===== src/rtl/fifo_arb_pkg.sv =====
// rtl/fifo_arb_pkg.sv - shared types and helpers for the FIFO write arbiter
package fifo_arb_pkg;

  typedef enum logic {
    IDLE   = 1'b0,
    LOCKED = 1'b1
  } ArbState_t;

  // Index width that never collapses to zero bits.
  function automatic int clog2_min1(input int n);
    return (n <= 2) ? 1 : $clog2(n);
  endfunction

endpackage


===== src/rtl/fifo_wr_arbiter_rr_pick.sv =====
// rtl/fifo_wr_arbiter_rr_pick.sv - rotating priority pick of the first request at or after start
module rr_pick
  import fifo_arb_pkg::*;
#(
  parameter int N  = 4,
  parameter int IW = clog2_min1(N)
) (
  input  logic [N-1:0]  req,
  input  logic [IW-1:0] start,
  output logic [N-1:0]  gnt,
  output logic [IW-1:0] idx,
  output logic          any
);

  localparam logic [IW:0] N_W = (IW+1)'(N);

  logic [N-1:0]  rot;
  logic [IW-1:0] off;
  logic [IW:0]   sum;

  always_comb begin
    rot = N'({req, req} >> start);
    any = 1'b0;
    off = '0;
    // Descending scan so the lowest rotated position wins.
    for (int i = N - 1; i >= 0; i--) begin
      if (rot[i]) begin
        any = 1'b1;
        off = IW'(i);
      end
    end
    sum = {1'b0, start} + {1'b0, off};
    if (sum >= N_W) begin
      sum = sum - N_W;
    end
    idx = sum[IW-1:0];
    gnt = any ? (N'(1) << idx) : '0;
  end

endmodule


===== src/rtl/fifo_wr_arbiter.sv =====
// rtl/fifo_wr_arbiter.sv - credit-gated round-robin burst arbiter for a FIFO write port
module fifo_wr_arbiter
  import fifo_arb_pkg::*;
#(
  parameter int NUM_REQ = 4,
  parameter int WIDTH   = 32,
  parameter int DEPTH   = 128,
  parameter int BURST   = 4
) (
  input  logic                         clk,
  input  logic                         rst,
  input  logic [NUM_REQ-1:0]           IN_valid,
  input  logic [NUM_REQ*WIDTH-1:0]     IN_data,
  output logic [NUM_REQ-1:0]           OUT_ready,
  input  logic                         IN_pop,
  output logic                         OUT_valid,
  output logic [WIDTH-1:0]             OUT_data,
  output logic [$clog2(NUM_REQ)-1:0]   OUT_id,
  output logic [$clog2(DEPTH+1)-1:0]   OUT_credits
);

  localparam int IW = clog2_min1(NUM_REQ);
  localparam int CW = $clog2(DEPTH + 1);
  localparam int BW = $clog2(BURST + 1);
  localparam logic [IW-1:0] LAST_IDX = IW'(NUM_REQ - 1);
  localparam logic [CW-1:0] FULL     = CW'(DEPTH);
  localparam logic [BW-1:0] BMAX     = BW'(BURST);
  localparam ArbState_t     PICK_NEXT = (BURST > 1) ? LOCKED : IDLE;

  ArbState_t     state_q, state_d;
  logic [IW-1:0] owner_q, owner_d;
  logic [IW-1:0] last_q, last_d;
  logic [BW-1:0] cnt_q, cnt_d;
  logic [CW-1:0] credits_q, credits_d;
  logic          out_valid_q, out_valid_d;
  logic [WIDTH-1:0] out_data_q, out_data_d;
  logic [IW-1:0] out_id_q, out_id_d;

  logic [IW-1:0]      start;
  logic [NUM_REQ-1:0] pick_gnt;
  logic [IW-1:0]      pick_idx;
  logic               pick_any;

  logic               accept;
  logic [IW-1:0]      grant_idx;
  logic [NUM_REQ-1:0] grant_vec;

  assign start = (last_q == LAST_IDX) ? '0 : last_q + 1'b1;

  rr_pick #(
    .N  (NUM_REQ),
    .IW (IW)
  ) u_pick (
    .req   (IN_valid),
    .start (start),
    .gnt   (pick_gnt),
    .idx   (pick_idx),
    .any   (pick_any)
  );

  // Grant decision; IN_pop deliberately does not enter this path.
  always_comb begin
    state_d   = state_q;
    owner_d   = owner_q;
    last_d    = last_q;
    cnt_d     = cnt_q;
    accept    = 1'b0;
    grant_idx = owner_q;
    grant_vec = '0;
    if (!rst && credits_q != '0) begin
      if (state_q == LOCKED && IN_valid[owner_q] && cnt_q < BMAX) begin
        accept    = 1'b1;
        grant_idx = owner_q;
        grant_vec = NUM_REQ'(1) << owner_q;
        cnt_d     = cnt_q + 1'b1;
      end else if (pick_any) begin
        accept    = 1'b1;
        grant_idx = pick_idx;
        grant_vec = pick_gnt;
        owner_d   = pick_idx;
        last_d    = pick_idx;
        cnt_d     = BW'(1);
        state_d   = PICK_NEXT;
      end else begin
        state_d = IDLE;
      end
    end
  end

  assign OUT_ready = grant_vec;

  always_comb begin
    credits_d = credits_q;
    case ({accept, IN_pop})
      2'b10:   credits_d = credits_q - 1'b1;
      2'b01:   credits_d = (credits_q == FULL) ? credits_q : credits_q + 1'b1;
      default: credits_d = credits_q;
    endcase
  end

  always_comb begin
    out_valid_d = accept;
    out_data_d  = out_data_q;
    out_id_d    = out_id_q;
    if (accept) begin
      out_data_d = IN_data[grant_idx*WIDTH +: WIDTH];
      out_id_d   = grant_idx;
    end
  end

  always_ff @(posedge clk) begin
    if (rst) begin
      state_q     <= IDLE;
      owner_q     <= '0;
      last_q      <= LAST_IDX;
      cnt_q       <= '0;
      credits_q   <= FULL;
      out_valid_q <= 1'b0;
      out_data_q  <= '0;
      out_id_q    <= '0;
    end else begin
      state_q     <= state_d;
      owner_q     <= owner_d;
      last_q      <= last_d;
      cnt_q       <= cnt_d;
      credits_q   <= credits_d;
      out_valid_q <= out_valid_d;
      out_data_q  <= out_data_d;
      out_id_q    <= out_id_d;
    end
  end

  assign OUT_valid   = out_valid_q;
  assign OUT_data    = out_data_q;
  assign OUT_id      = out_id_q;
  assign OUT_credits = credits_q;

  // A pop into a full-credit count with no accept means the FIFO popped an entry it never held.
  pop_overflow_a: assert property (@(posedge clk) disable iff (rst)
    !(IN_pop && !accept && credits_q == FULL));

  grant_onehot_a: assert property (@(posedge clk) $onehot0(OUT_ready));

endmodule


===== config.mk =====
export PLATFORM = ihp-sg13g2
export DESIGN_NAME = fifo_wr_arbiter
export DESIGN_NICKNAME = d
export VERILOG_FILES = /design/src/rtl/fifo_arb_pkg.sv /design/src/rtl/fifo_wr_arbiter_rr_pick.sv /design/src/rtl/fifo_wr_arbiter.sv
export SDC_FILE = /design/constraint.sdc
export NUM_CORES = 1
export LEC_CHECK = 0
export ABC_AREA = 1
export BUFFER_PORTS_ARGS = -buffer_cell sg13g2_buf_2
export CORE_ASPECT_RATIO = 1.1
export CORE_MARGIN = 30
export CORE_UTILIZATION = 46
export CTS_CLUSTER_SIZE = 5
export DETAILED_ROUTE_END_ITERATION = 16
export PLACE_DENSITY = 0.79
export SKIP_CTS_REPAIR_TIMING = 1
export SYNTH_ARGS = -nofsm -noshare
export SYNTH_HDL_FRONTEND = slang
export SYNTH_SLANG_ARGS = --single-unit

===== constraint.sdc =====
create_clock -name clk -period 1.7 [get_ports clk]
set_input_delay 0.17 -clock clk [delete_from_list [all_inputs] [get_ports clk]]
set_output_delay 0.17 -clock clk [all_outputs]
set_load 0.03 [all_outputs]

==> results of run 1 <==
==> metrics by stage <==
stage                      util  setup TNS [ns]  worst slack [ns]  cell area [um^2]
final                     0.678           -6.57            -0.221              9830
after CTS                 0.657           -8.73            -0.273              9510
after global placement    0.646           -1.86           -0.0788              9360
after detailed placement  0.646           -6.86            -0.247              9360
after global routing      0.678          -11.44            -0.330              9830
after floorplan               -               0            0.0132              7230
==> worst paths after layout <==
kind | start | endpoint | slack (ns) | cells past startpoint
worst max register to register | last_q[0]$_SDFFE_PP1P_ | OUT_data[27]$_SDFFE_PP0P_ | -0.22 | 16
worst min-delay path | IN_data[84] | OUT_data[20]$_SDFFE_PP0P_ | 0.15 | 3
worst min register to register | OUT_data[10]$_SDFFE_PP0P_ | OUT_data[10]$_SDFFE_PP0P_ | 0.30 | 2
worst max-delay path | last_q[0]$_SDFFE_PP1P_ | OUT_data[27]$_SDFFE_PP0P_ | -0.22 | 16
==> registers in the layout (all words and copies together), names as in the netlist <==
signal / flops
OUT_data: 32
OUT_credits: 8
cnt_q: 3
OUT_id: 2
last_q: 2
owner_q: 2
OUT_valid: 1
state_q: 1
==> worst max-delay path, cell delays in order, from the launching register on <==
cell	delay (ns)
dfrbpq_2	0.22
xor2_1	0.19
buf_1	0.13
nand2_2	0.06
nand2_2	0.05
nor2_2	0.04
o21ai_1	0.05
xnor2_1	0.13
xor2_1	0.16
nand2_2	0.07
o21ai_1	0.16
inv_8	0.11
buf_16	0.11
buf_16	0.08
a21oi_2	0.07
a21o_1	0.12
o21ai_1	0.05
==> synthesized netlist by cell type <==
master     n
o21ai_1   89
inv_2      3
nand2_1   80
and4_1     1
inv_8      1
buf_16     1
inv_4      1
and2_1     1
buf_2      6
a21o_1    28
nor2_2     2
nor2b_1    4
xor2_1     5
inv_1     46
buf_1     12
xnor2_1   10
a21oi_1   57
tiehi      1
nor3_1     3
dfrbpq_1  51
a21oi_2   20
buf_4      8
a22oi_1    1
nand3_1   45
nand2_2    7
buf_8     10
nand2b_1   5
nand4_1    1
nor2_1    13
==> layer usage <==
| metal | vias up | routed length [um] | GRT usage |
|---|---|---|---|
| Metal5 | - | 0 | 0 |
| Metal4 | 0 | 534 | 0 |
| Metal3 | 99 | 10100 | 0.140 |
| Metal2 | 1997 | 10900 | 0.194 |
| Metal1 | 2332 | - | - |
==> logic make-up after synthesis <==
logic type | after synthesis | synth area share
AOI/OAI and AO/OA | 195 | 0.288
and+or+nand+nor | 162 | 0.193
buffers and inverters | 88 | 0.122
DFF | 51 | 0.364
xor gates and xnor gates | 15 | 0.0317
other | 1 | 0.00106
==> layout make-up <==
type,count,area (um^2),area share
Clock inverter,5,27.2,0.00277
Sequential cell,51,2500,0.255
Multi-Input combinational cell,372,3590,0.365
Timing Repair Buffer,287,2910,0.296
Tie cell,51,370,0.0377
Clock buffer,9,131,0.0133
Inverter,51,301,0.0306
==> impl_metrics.toml, run 1 <==
[run]
drv_cap = 0

[synthesis]
netlist_top_cells_area = "dfrbpq_1 36%, o21ai_1 12%, nand2_1 8.5%"
synth.cell_area_um2 = 6870
synth-seq-cells = 51
synth_seq_area_share = 0.364
synthCells = 512
yosysWarnings = 1
synth_cell_types = 29
syn_avg_cell_area_um2 = 13.4
yosysTopAreaCell = "dfrbpq_1"
synth.top_cell.area_share = 0.364

[cells_and_area]
drive_gt1_frac = 0.344
area_growth_pct = 43.1
antennaDiodeCount = 0
n_fill_cell = 748
stdcell_count = 826
layout_common_cells = "200 x buf_2, 89 x o21ai_1, 72 x nand2_1"
fin_nets = 958
final_common_cell = "buf_2"

[setup_path]
end_kind = "register"
start_kind = "register"
crit_type = "reg -> reg"
path_max_fanout = 8
worst-endpoint-arrival_ns = 2.04
crit_required_ns = 1.82

[global_route]
track_usage = 0.0824
antenna_found_initial = 0
grt_pass1_wl_mm = 30.7
overflow = 0
grt_start_max_net_pins = 9
first_global_vias = 4421

[place]
place_hpwl_mm = 18.0
place_inst = 803
place.gp.congestion = 0.629
io_buffers = 181

[floorplan]
fp.coreArea_um2 = 14500
num_tap_cells = 0
die_area_um2 = 33200
dieWidth_um = 177
rows = 33
initial_core_util = 0.474
die_h_um = 188
ios = 182

[timing]
tightest_slew_ns = 0.354
clock_skew_ns = 0.00587
slew_headroom = 0.859
layout_worst_path_cycle_share = 1.13
slew_viol_final = 0
clock.fmax_mhz = 521
fin_crit_ns = 1.92
finalHoldViolations = 0
whs_ns = 0.147
drv_fanout = 0
final-setup-viol-count = 38
worst_slack_ns = -0.221
rsz0062_at_grt = "yes"

[clock_network]
clock-sinks = 51
clock-root-buffer = "buf_4"
cts_buffers = 9
cts_max_level = 3
cts_tree = "built"
clkTransAtPathRegs_ns = 0.05
clock_path_buffers = 2
insertion_delay_ns = 0.23

[status]
status = "finished with violations"
violations = "setup timing"

[hold_path]
hp-class = "in -> reg"

[drt]
ant_nets = 0
detail_route.first_pass.iterations = 4
routed_wirelength_mm = 21.6
vias_per_cell = 5.36
drc = 0
vias = 4428
dr.first_iter.drc_count = 219
wl_per_cell_um = 26.1
Power of run 1 is left out: the tool's default activity adds up to more than one toggle a clock period on the data nets, which glitch-free logic cannot reach.
==> inputs of run 2 (changes only) <==
BUFFER_PORTS_ARGS = -buffer_cell sg13g2_buf_4   (was -buffer_cell sg13g2_buf_2)
==> run 2 against run 1 <==
  * The run still ends with setup timing unresolved
  * Fmax is 2.1% higher
  * Design area grew 10%
  * Worst hold slack worse by 0.0020 ns
  * Sequential cell count unchanged
  * Routed wire length up 3.6%
==> impl_metrics.toml, run 2 (synthesized netlist as in run 1, its figures left out) <==
[floorplan]
ios = 182
die_area_um2 = 33200
num_tap_cells = 0
initial_core_util = 0.474
dieWidth_um = 177
rows = 33
die_h_um = 188
fp.coreArea_um2 = 14500

[clock_network]
cts_buffers = 9
insertion_delay_ns = 0.23
clock_path_buffers = 2
clock-root-buffer = "buf_4"
cts_tree = "built"
clock-sinks = 51
cts_max_level = 3
clkTransAtPathRegs_ns = 0.05

[setup_path]
crit_path_max_incr_delay_ns = 0.22
path_buf_inv = 4
crit_top_cell = "o21ai_1"
r2r-end = "OUT_data[28]$_SDFFE_PP0P_"
rrSetupSlack_ns = -0.18
path_max_fanout = 8
end_kind = "register"
crit_type = "reg -> reg"
start_kind = "register"
timing.rr.start = "last_q[0]$_SDFFE_PP1P_"
r2r.worst_path.cells = 15
critPathTopFamily = "compound AO/OA/AOI/OAI gates"
crit_cells = 15
crit_required_ns = 1.81
cp_slowest_cell = "dfrbpq_2"
cp_cell_sequence = "xor2_1 > nand2_2 > buf_2 > a21oi_2 > o21ai_1 > nand2b_1 > xor2_1 > nand2_2 > o21ai_1 > inv_8 > buf_16 > buf_16 > a21oi_2 > a21o_1 > o21ai_1"
worst-endpoint-arrival_ns = 2.00

[cells_and_area]
drive_gt1_frac = 0.339
stdcell_count = 823
regArea_um2 = 2500
area_growth_pct = 57.4
antennaDiodeCount = 0
final_util = 0.746
layout_common_cells = "194 x buf_4, 89 x o21ai_1, 72 x nand2_1"
n_fill_cell = 673
multi_input_area_um2 = 3590
largest_reg_flops = 32
fin_nets = 955
final_common_cell = "buf_4"

[run]
drv_cap = 0

[drt]
dr.first_iter.drc_count = 186
drc = 0
wl_metal3_mm = 10.4
detail_route.first_pass.iterations = 4
vias_per_cell = 5.44
routed_wirelength_mm = 22.3
wl_metal2_mm = 11.1
ant_nets = 0
vias = 4476
wl_per_cell_um = 27.1
wl_metal4_um = 858
routed.top_layer = "Metal5"

[place]
io_buffers = 181
place_inst = 797
place_hpwl_mm = 18.8
place.gp.congestion = 0.629

[timing]
slew_headroom = 0.873
final-setup-viol-count = 38
drv_fanout = 0
setup_tns_ns = -5.17
clock.fmax_mhz = 532
slew_viol_final = 0
clock_skew_ns = 0.0103
finalHoldViolations = 0
rsz0062_at_grt = "yes"
tightest_slew_ns = 0.318
layout_worst_path_cycle_share = 1.11
worst_slack_ns = -0.181
fin_crit_ns = 1.88

[hold_path]
hp-class = "in -> reg"
holdPathEnd = "OUT_data[0]$_SDFFE_PP0P_"
holdPathStages = 3
min_from = "IN_data[96]"

[global_route]
overflow = 0
antenna_found_initial = 0
grt_pass1_wl_mm = 32.7
track_usage = 0.0879
first_global_vias = 4639
grt_start_max_net_pins = 9

[status]
status = "finished with violations"
violations = "setup timing"
run 2: worst min-delay path: stages:
cell,delay [ns]
buf_4,0.06
a21oi_1,0.07
o21ai_1,0.06
run 2: worst max path at each step:
stage                                start                        end
floorplan           last_q[0]$_SDFFE_PP1P_  OUT_data[21]$_SDFFE_PP0P_
global placement    last_q[0]$_SDFFE_PP1P_  OUT_data[12]$_SDFFE_PP0P_
detailed placement  last_q[0]$_SDFFE_PP1P_  OUT_data[12]$_SDFFE_PP0P_
CTS                 last_q[0]$_SDFFE_PP1P_  OUT_data[12]$_SDFFE_PP0P_
global route        last_q[0]$_SDFFE_PP1P_  OUT_data[16]$_SDFFE_PP0P_
finish              last_q[0]$_SDFFE_PP1P_  OUT_data[28]$_SDFFE_PP0P_
run 2: cell type report:
type	count	share of cell area
timing repair buffer	284	0.360
multi-input combinational	372	0.332
sequential	51	0.231
tie	51	0.0342
inverter	51	0.0278
clock buffer	9	0.0121
clock inverter	5	0.00252
run 2: metal layers:
metal / vias to the layer above / track usage
Metal5: - / 0
Metal4: 4 / 0.00119
Metal3: 126 / 0.148
Metal2: 2024 / 0.207
Metal1: 2322 / -
run 2: through the flow:
stage / worst slack [ns] / instance area (um^2) / hold slack (ns)
2_1_floorplan: 0.0132 / 7230 / 0.284
3_3_place_gp: -0.0939 / 10200 / 0.284
3_5_place_dp: -0.215 / 10200 / 0.292
4_1_cts: -0.239 / 10400 / 0.134
5_1_grt: -0.320 / 10800 / 0.134
6_report: -0.181 / 10800 / 0.145
Power of run 2 is left out for the same reason.
